### src/rtl/multiword_add_seq_if.sv
// Command/result bundle for the sliced wide adder.
// master: command source + result consumer; slave: the sequencer.
interface multiword_add_seq_if #(
  parameter int W = 8,
  parameter int K = 4
);
  localparam int N = W * K;

  logic         start;
  logic         sub;
  logic [N-1:0] op_a;
  logic [N-1:0] op_b;
  logic         ready;
  logic         busy;
  logic [N-1:0] result;
  logic         carry_out;
  logic         ovf;
  logic         done;

  modport master (
    output start, sub, op_a, op_b,
    input  ready, busy, result, carry_out, ovf, done
  );

  modport slave (
    input  start, sub, op_a, op_b,
    output ready, busy, result, carry_out, ovf, done
  );
endinterface

### src/rtl/multiword_add_seq.sv
// N=W*K add/sub done one W-bit slice per clock, carry chained.
// Ports: clk, rst_n (async low), bus (slave): start/sub/op_a/op_b in; ready/busy/result/carry_out/ovf/done out.
module multiword_add_seq #(
  parameter int W = 8,
  parameter int K = 4
) (
  input  logic               clk,
  input  logic               rst_n,
  multiword_add_seq_if.slave bus
);
  localparam int N  = W * K;
  localparam int IW = (K > 1) ? $clog2(K) : 1;

  typedef enum logic {IDLE, RUN} state_t;

  state_t          state_q, state_d;
  logic [N-1:0]    a_q, a_d;
  logic [N-1:0]    b_q, b_d;
  logic [N-1:0]    s_q, s_d;
  logic            c_q, c_d;
  logic [IW-1:0]   idx_q, idx_d;
  logic [N-1:0]    res_q, res_d;
  logic            co_q, co_d;
  logic            ovf_q, ovf_d;
  logic            done_q, done_d;

  logic [W:0]      sum;
  logic [N-1:0]    s_ins;

  always_ff @(posedge clk or negedge rst_n) begin
    if (!rst_n) begin
      state_q <= IDLE;
      a_q     <= '0;
      b_q     <= '0;
      s_q     <= '0;
      c_q     <= 1'b0;
      idx_q   <= '0;
      res_q   <= '0;
      co_q    <= 1'b0;
      ovf_q   <= 1'b0;
      done_q  <= 1'b0;
    end else begin
      state_q <= state_d;
      a_q     <= a_d;
      b_q     <= b_d;
      s_q     <= s_d;
      c_q     <= c_d;
      idx_q   <= idx_d;
      res_q   <= res_d;
      co_q    <= co_d;
      ovf_q   <= ovf_d;
      done_q  <= done_d;
    end
  end

  always_comb begin
    state_d = state_q;
    a_d     = a_q;
    b_d     = b_q;
    s_d     = s_q;
    c_d     = c_q;
    idx_d   = idx_q;
    res_d   = res_q;
    co_d    = co_q;
    ovf_d   = ovf_q;
    done_d  = 1'b0;

    sum = {1'b0, a_q[W-1:0]}
        + {1'b0, b_q[W-1:0]}
        + {{W{1'b0}}, c_q};

    // new slice enters at the top; after K shifts
    // slice 0 has reached bit 0
    s_ins        = '0;
    s_ins[W-1:0] = sum[W-1:0];
    s_ins        = s_ins << (N - W);

    unique case (state_q)
      IDLE: begin
        if (bus.start) begin
          a_d     = bus.op_a;
          b_d     = bus.op_b ^ {N{bus.sub}};
          c_d     = bus.sub;
          s_d     = '0;
          idx_d   = '0;
          state_d = RUN;
        end
      end
      RUN: begin
        c_d   = sum[W];
        s_d   = (s_q >> W) | s_ins;
        a_d   = a_q >> W;
        b_d   = b_q >> W;
        idx_d = idx_q + IW'(1);
        if (idx_q == IW'(K - 1)) begin
          res_d   = s_d;
          co_d    = sum[W];
          ovf_d   = (a_q[W-1] ~^ b_q[W-1])
                  & (sum[W-1] ^ a_q[W-1]);
          done_d  = 1'b1;
          idx_d   = '0;
          state_d = IDLE;
        end
      end
      default: state_d = IDLE;
    endcase
  end

  assign bus.ready     = (state_q == IDLE);
  assign bus.busy      = (state_q == RUN);
  assign bus.result    = res_q;
  assign bus.carry_out = co_q;
  assign bus.ovf       = ovf_q;
  assign bus.done      = done_q;
endmodule

### src/flat_wrapper.sv
// flat-port wrapper written by rule: the top's interface ports become plain ports
module multiword_add_seq_flat 
#(
  parameter int W = 8,
  parameter int K = 4
)
  (clk, rst_n, bus_start, bus_sub, bus_op_a, bus_op_b, bus_ready, bus_busy, bus_result, bus_carry_out, bus_ovf, bus_done);
  multiword_add_seq_if #(.W(W), .K(K)) bus_i ();
  input  logic clk;
  input  logic rst_n;
  input wire logic [$bits(bus_i.start)-1:0] bus_start;
  input wire logic [$bits(bus_i.sub)-1:0] bus_sub;
  input wire logic [$bits(bus_i.op_a)-1:0] bus_op_a;
  input wire logic [$bits(bus_i.op_b)-1:0] bus_op_b;
  output wire logic [$bits(bus_i.ready)-1:0] bus_ready;
  output wire logic [$bits(bus_i.busy)-1:0] bus_busy;
  output wire logic [$bits(bus_i.result)-1:0] bus_result;
  output wire logic [$bits(bus_i.carry_out)-1:0] bus_carry_out;
  output wire logic [$bits(bus_i.ovf)-1:0] bus_ovf;
  output wire logic [$bits(bus_i.done)-1:0] bus_done;
  assign bus_i.start = bus_start;
  assign bus_i.sub = bus_sub;
  assign bus_i.op_a = bus_op_a;
  assign bus_i.op_b = bus_op_b;
  assign bus_ready = bus_i.ready;
  assign bus_busy = bus_i.busy;
  assign bus_result = bus_i.result;
  assign bus_carry_out = bus_i.carry_out;
  assign bus_ovf = bus_i.ovf;
  assign bus_done = bus_i.done;
  multiword_add_seq #(.W(W), .K(K)) u_core (.clk(clk), .rst_n(rst_n), .bus(bus_i));
endmodule
### config.mk
export PLATFORM = ihp-sg13g2
export DESIGN_NAME = multiword_add_seq_flat
export DESIGN_NICKNAME = d
export VERILOG_FILES = /design/src/rtl/multiword_add_seq_if.sv /design/src/rtl/multiword_add_seq.sv /design/src/flat_wrapper.sv
export SDC_FILE = /design/constraint.sdc
export NUM_CORES = 1
export LEC_CHECK = 0
export ABC_AREA = 1
export BUFFER_PORTS_ARGS = -buffer_cell sg13g2_buf_4
export CORE_UTILIZATION = 40
export DETAILED_ROUTE_END_ITERATION = 7
export PLACE_DENSITY = 0.73
export SLEW_MARGIN = 30
export SYNTH_ARGS = -nofsm -noshare
export SYNTH_HDL_FRONTEND = slang
export SYNTH_SLANG_ARGS = --single-unit
export TNS_END_PERCENT = 10
### constraint.sdc
create_clock -name clk -period 1.4 [get_ports clk]
set_clock_uncertainty 0.1 [all_clocks]
set_input_delay 0.14 -clock clk [delete_from_list [all_inputs] [get_ports clk]]
set_output_delay 0.14 -clock clk [all_outputs]
set_load 0.05 [all_outputs]
### Yosys cells after proc, flatten, opt, wreduce, memory -nomap -nowiden

Cells that the tools add are included.

* logic and storage cells: 38
* bits of input ports: 68
* bits in registers: 135
* output and inout bits: 37

* muxes and demuxes: 16
* bitwise logic cells: 6
* add/sub/neg operators: 3
* reductions and logical operators: 1
* eq/ne operators: 2

Operator list (count)
* $pmux W32 S2: 3
* $mux W32: 3
* $or A24 B32 Y32: 1
* $xor A32 B32 Y32: 1
* $add A8 B8 Y9: 1
* $add A9 B1 Y9: 1
* $mux W1: 5
* $mux W2: 2
* $pmux W1 S2: 2
* $pmux W2 S2: 1
* $add A2 B1 Y2 const B: 1
* $eq A2 B2 Y1 const B: 1
* $ne A2 B2 Y1 const B: 1
* $reduce_and A2 Y1: 1
* $and A1 B1 Y1: 1
* $not A1 Y1: 1
* $xnor A1 B1 Y1: 1
* $xor A1 B1 Y1: 1

### Longest topological paths before layout

* depth in word-level cells: 4
* gate-level depth with buffers: 18
* mapped depth without buffers: 18

### Worst setup path after synthesis

Ideal clock, no wire load.

* path type: register to register
* start: register u_core.c_q
* end: register u_core.s_q[31]
* data arrival time: 1122 ps
* path slack: 61 ps
* data required time: 1183 ps
* buffers on the path: 0
* setup time: 117 ps
* stages on the path, launching flop included: 19
* clock period less this slack: 1339 ps
* cells stage by stage: dfrbpq_1 -> inv_8 -> o21ai_1 -> nand2_2 -> nand2_2 -> nand2_2 -> nand2_2 -> nand2_2 -> nand2_2 -> nand2_2 -> nand2_2 -> nand2_2 -> nand2_2 -> nand2_2 -> nand2_2 -> nand2_2 -> nand2_2 -> nand2_2 -> nand2_2

* cells in the longest elaborated chain, start to end: 3

RTL lines
* from (decl): line multiword_add_seq.sv:20 `logic c_q, c_d;`
* from (signal assigned): line multiword_add_seq.sv:36 `c_q <= 1'b0;`
* from (signal assigned): line multiword_add_seq.sv:47 `c_q <= c_d;`
* $add A9 B1 Y9: line multiword_add_seq.sv:70 `+ {{W{1'b0}}, c_q};`
* $or A24 B32 Y32: line multiword_add_seq.sv:91 `s_d = (s_q >> W) | s_ins;`
* $pmux W32 S2: line multiword_add_seq.sv:78 `unique case (state_q)`
* to (signal assigned): line multiword_add_seq.sv:35 `s_q <= '0;`
* to (signal assigned): line multiword_add_seq.sv:46 `s_q <= s_d;`
* to (decl): line multiword_add_seq.sv:19 `logic [N-1:0] s_q, s_d;`

No other way between the ends.
A chain may end at the register's enable or synchronous reset.

### Final worst setup path

* start: register u_core.a_q[1]
* end: register u_core.c_q

* cells in the longest elaborated chain, start to end: 3

RTL lines
* from (decl): line multiword_add_seq.sv:17 `logic [N-1:0] a_q, a_d;`
* from (signal assigned): line multiword_add_seq.sv:33 `a_q <= '0;`
* from (signal assigned): line multiword_add_seq.sv:44 `a_q <= a_d;`
* $add A8 B8 Y9: line multiword_add_seq.sv:69 `+ {1'b0, b_q[W-1:0]}`
* $add A9 B1 Y9: line multiword_add_seq.sv:70
* $pmux W1 S2: line multiword_add_seq.sv:78

No other way between the ends.

==> impl_metrics.toml <==
[run_status]
status = "finished with violations"
violations = "max-fanout violations"

[power]
pwr-share-comb_pct = 27.9
switchingPower_w = 0.00475
p_seq_share_pct = 44.9
sw_frac_of_total_pct = 27.7
power.density_nw_per_um2 = 1130
leakage_nw = 808
p_int_w = 0.0124
ir_drop_v = 0.0120
clock_power_share_pct = 27.3

[yosys]
syn_area_per_cell_um2 = 16.8
synth_cell_types = 20
syn_inst = 631
synth-seq-cells = 127
synth_fp_nets = 699
yosys.area.top_type = "dfrbpq_1"
yosys.area.top_type_share_pct = 58.6
yosysWarningCount = 1
synthTopCellsByArea = "dfrbpq_1, o21ai_1, nand2_1"
synth_area_um2 = 10600
yosysSeqAreaShare_pct = 58.6

[cts]
cts.htree.levels = 5
clkSlewWorstSetupHoldPaths_ps = 20
cts_tree = "built"
cts_buffer_depth = 3
cts_sinks = 127
cts_root_buffer = "buf_8"
cts_inserted_buffers = 49
clkLatencyLatePin_ps = 360

[global_route]
grt_max_degree = 17
grt_pass1_vias = 5265
grt_usage_pct = 7.68
antenna_found_initial = 0
overflow = 0
grt_pass1_wl_um = 34700

[drt]
drt-initial-drc-count = 213
firstDrtPassIters = 4
via_per_inst = 5.62
wl_per_cell_um = 24.7
drc = 0
via_count = 5048
drt_wl_total_um = 22200
antenna_left = 0

[run]
max_cap_violations = 0

[finish]
diodes = 0
drive_gt1_share_pct = 22.2
syn_to_final_growth_pct = 42.5
finish.net_count = 968

[worst_setup_path]
crit_path_max_incr_delay_ps = 190
crit_path_start_kind = "flip-flop"
crit_chain = "xor2_1, nand2_2, nand2_2, nand2_2, nand2_2, nand2_2, nand2_2, nand2_2, nand2_2, nand2_2, nand2_2, nand2_2, nand3_1, nand2_2, a21oi_2"
critPathKind = "flip-flop to flip-flop"
crit_top_cell = "nand2_2"
crit_fanout = 3
cp_data_arrival_time_ps = 1490
cp_data_required_time_ps = 1540
end_kind = "flip-flop"
worst_path_max_delay_cell = "dfrbpq_2"

[floorplan]
io_pins = 105
start_util_pct = 41.2
rows = 42
core_area_um2 = 25800
die_y_um = 198
fp.dieW_um = 198
n_tap_cell = 0
die_area_um2 = 39200

[hold_path]
min_path_type = "primary input to flip-flop"

[sta]
relSlewSlack_pct = 90.9
tightestPinTransition_ps = 228
whs_ps = 8.89
drv_slew = 0
period_needed_ps = 1350
grt_setup_unrepaired = "true"
finalCritPeriodShare_pct = 96.8
fmax_ghz = 0.738
drv_fanout = 1
setup_viol = 0
setup_ws_ps = 45.4
hold_viol = 0

[placed_design]
io_buffers = 104
detailed_place_hpwl_um = 15400
place_ws_ps = -6.70
gp_congestion = 0.522
synthesized netlist by cell type:
cell / instances
a21oi_1: 54
a21oi_2: 2
a22oi_1: 28
buf_1: 41
dfrbpq_1: 127
inv_1: 83
inv_2: 1
inv_8: 1
mux2_1: 8
nand2_1: 104
nand2_2: 19
nand2b_1: 3
nand3_1: 4
nor2_1: 7
nor2_2: 1
nor2b_1: 1
nor3_1: 1
o21ai_1: 104
xnor2_1: 7
xor2_1: 35
routing by layer:
layer | up-vias | track usage [%] | wire length (um)
Metal3 | 75 | 12.6 | 10000
Metal2 | 2277 | 18.7 | 11800
Metal5 | - | 0 | 12
Metal1 | 2690 | - | -
Metal4 | 6 | 0.0791 | 357
flip-flops by register name, indices dropped and copies added (netlist names):
name	cells
u_core.bus.done	1
u_core.a_q	32
u_core.c_q	1
u_core.s_q	24
u_core.bus.result	32
u_core.bus.ovf	1
u_core.idx_q	2
u_core.b_q	32
u_core.bus.carry_out	1
u_core.bus.busy	1
logic make-up after synthesis:
logic type / synth area share (%)
flops: 58.6
xor+xnor: 5.74
mux: 1.37
buf+inv: 7.29
simple gates: 10.4
compound gates: 16.6
worst max-delay path, delay by kind of cell (launching register included):
kind	cells	cell delay (ps)
AND/OR/NAND/NOR	13	730
flip-flops	1	190
XOR/XNOR	1	160
AO/OA/AOI/OAI	1	70
per-stage QoR:
stage | cell area, um^2 | total power, W | cells | setup TNS [ps] | utilization, %
after floorplan | 10600 | 0.0107 | 631 | 0 | -
after CTS | 15100 | 0.0172 | 896 | 0 | 58.7
final | 15100 | 0.0172 | 899 | 0 | 58.8
after global placement | 12500 | 0.0122 | 779 | 0 | 48.5
after detailed placement | 12500 | 0.0123 | 779 | -6.70 | 48.5
after global routing | 15100 | 0.0180 | 899 | -213 | 58.8
cells in the final DEF (no fill, tap or decap), drive strengths merged:
cell type / netlist / layout
nor2: 8 / 8
nand2: 123 / 123
inv: 85 / 86
a22oi: 28 / 28
nand3: 4 / 4
dfrbpq: 127 / 127
nor3: 1 / 1
o21ai: 104 / 104
nand2b: 3 / 3
a21oi: 56 / 56
dlygate4sd3: 0 / 67
xnor2: 7 / 7
buf: 41 / 241
mux2: 8 / 8
nor2b: 1 / 1
xor2: 35 / 35
worst paths after layout:
kind                                              to  slack [ps]           start  cells past startpoint
worst max-delay path                      u_core.c_q          50   u_core.a_q[1]                     15
worst min-delay path                  u_core.b_q[21]           9         bus_sub                      4
worst max register to register            u_core.c_q          50   u_core.a_q[1]                     15
worst min register to register        u_core.s_q[24]         190  u_core.s_q[24]                      2
max in group asynchronous       u_core.bus.result[4]         470           rst_n                      4
min in group asynchronous              u_core.b_q[2]         370           rst_n                      3
power groups by stage:
stage / Combinational, W / Clock [W] / Sequential [W]
3_5_place_dp: 0.00458 / 0 / 0.00772
3_3_place_gp: 0.00449 / 0 / 0.00769
4_1_cts: 0.00474 / 0.00472 / 0.00770
6_report: 0.00478 / 0.00468 / 0.00770
2_1_floorplan: 0.00249 / 0 / 0.00822
5_1_grt: 0.00526 / 0.00491 / 0.00782
cell type report:
cell class | instances | area, um^2
Inverter | 85 | 479
Clock buffer | 49 | 1500
Multi-Input combinational cell | 378 | 3630
Sequential cell | 127 | 6230
Timing Repair Buffer | 259 | 3290
Fill cell | 1282 | 10600
Clock inverter | 1 | 5.44
timing repair:
action / CTS / global route
resized for setup: 3 / 5
setup buffers: 0 / 3
pin swaps: 0 / 3
endpoints found under the setup margin: 6 / 6
hold buffers: 67 / 0
endpoints found under the hold margin: 67 / 0
No activity file was read; power rests on OpenSTA's default activity.
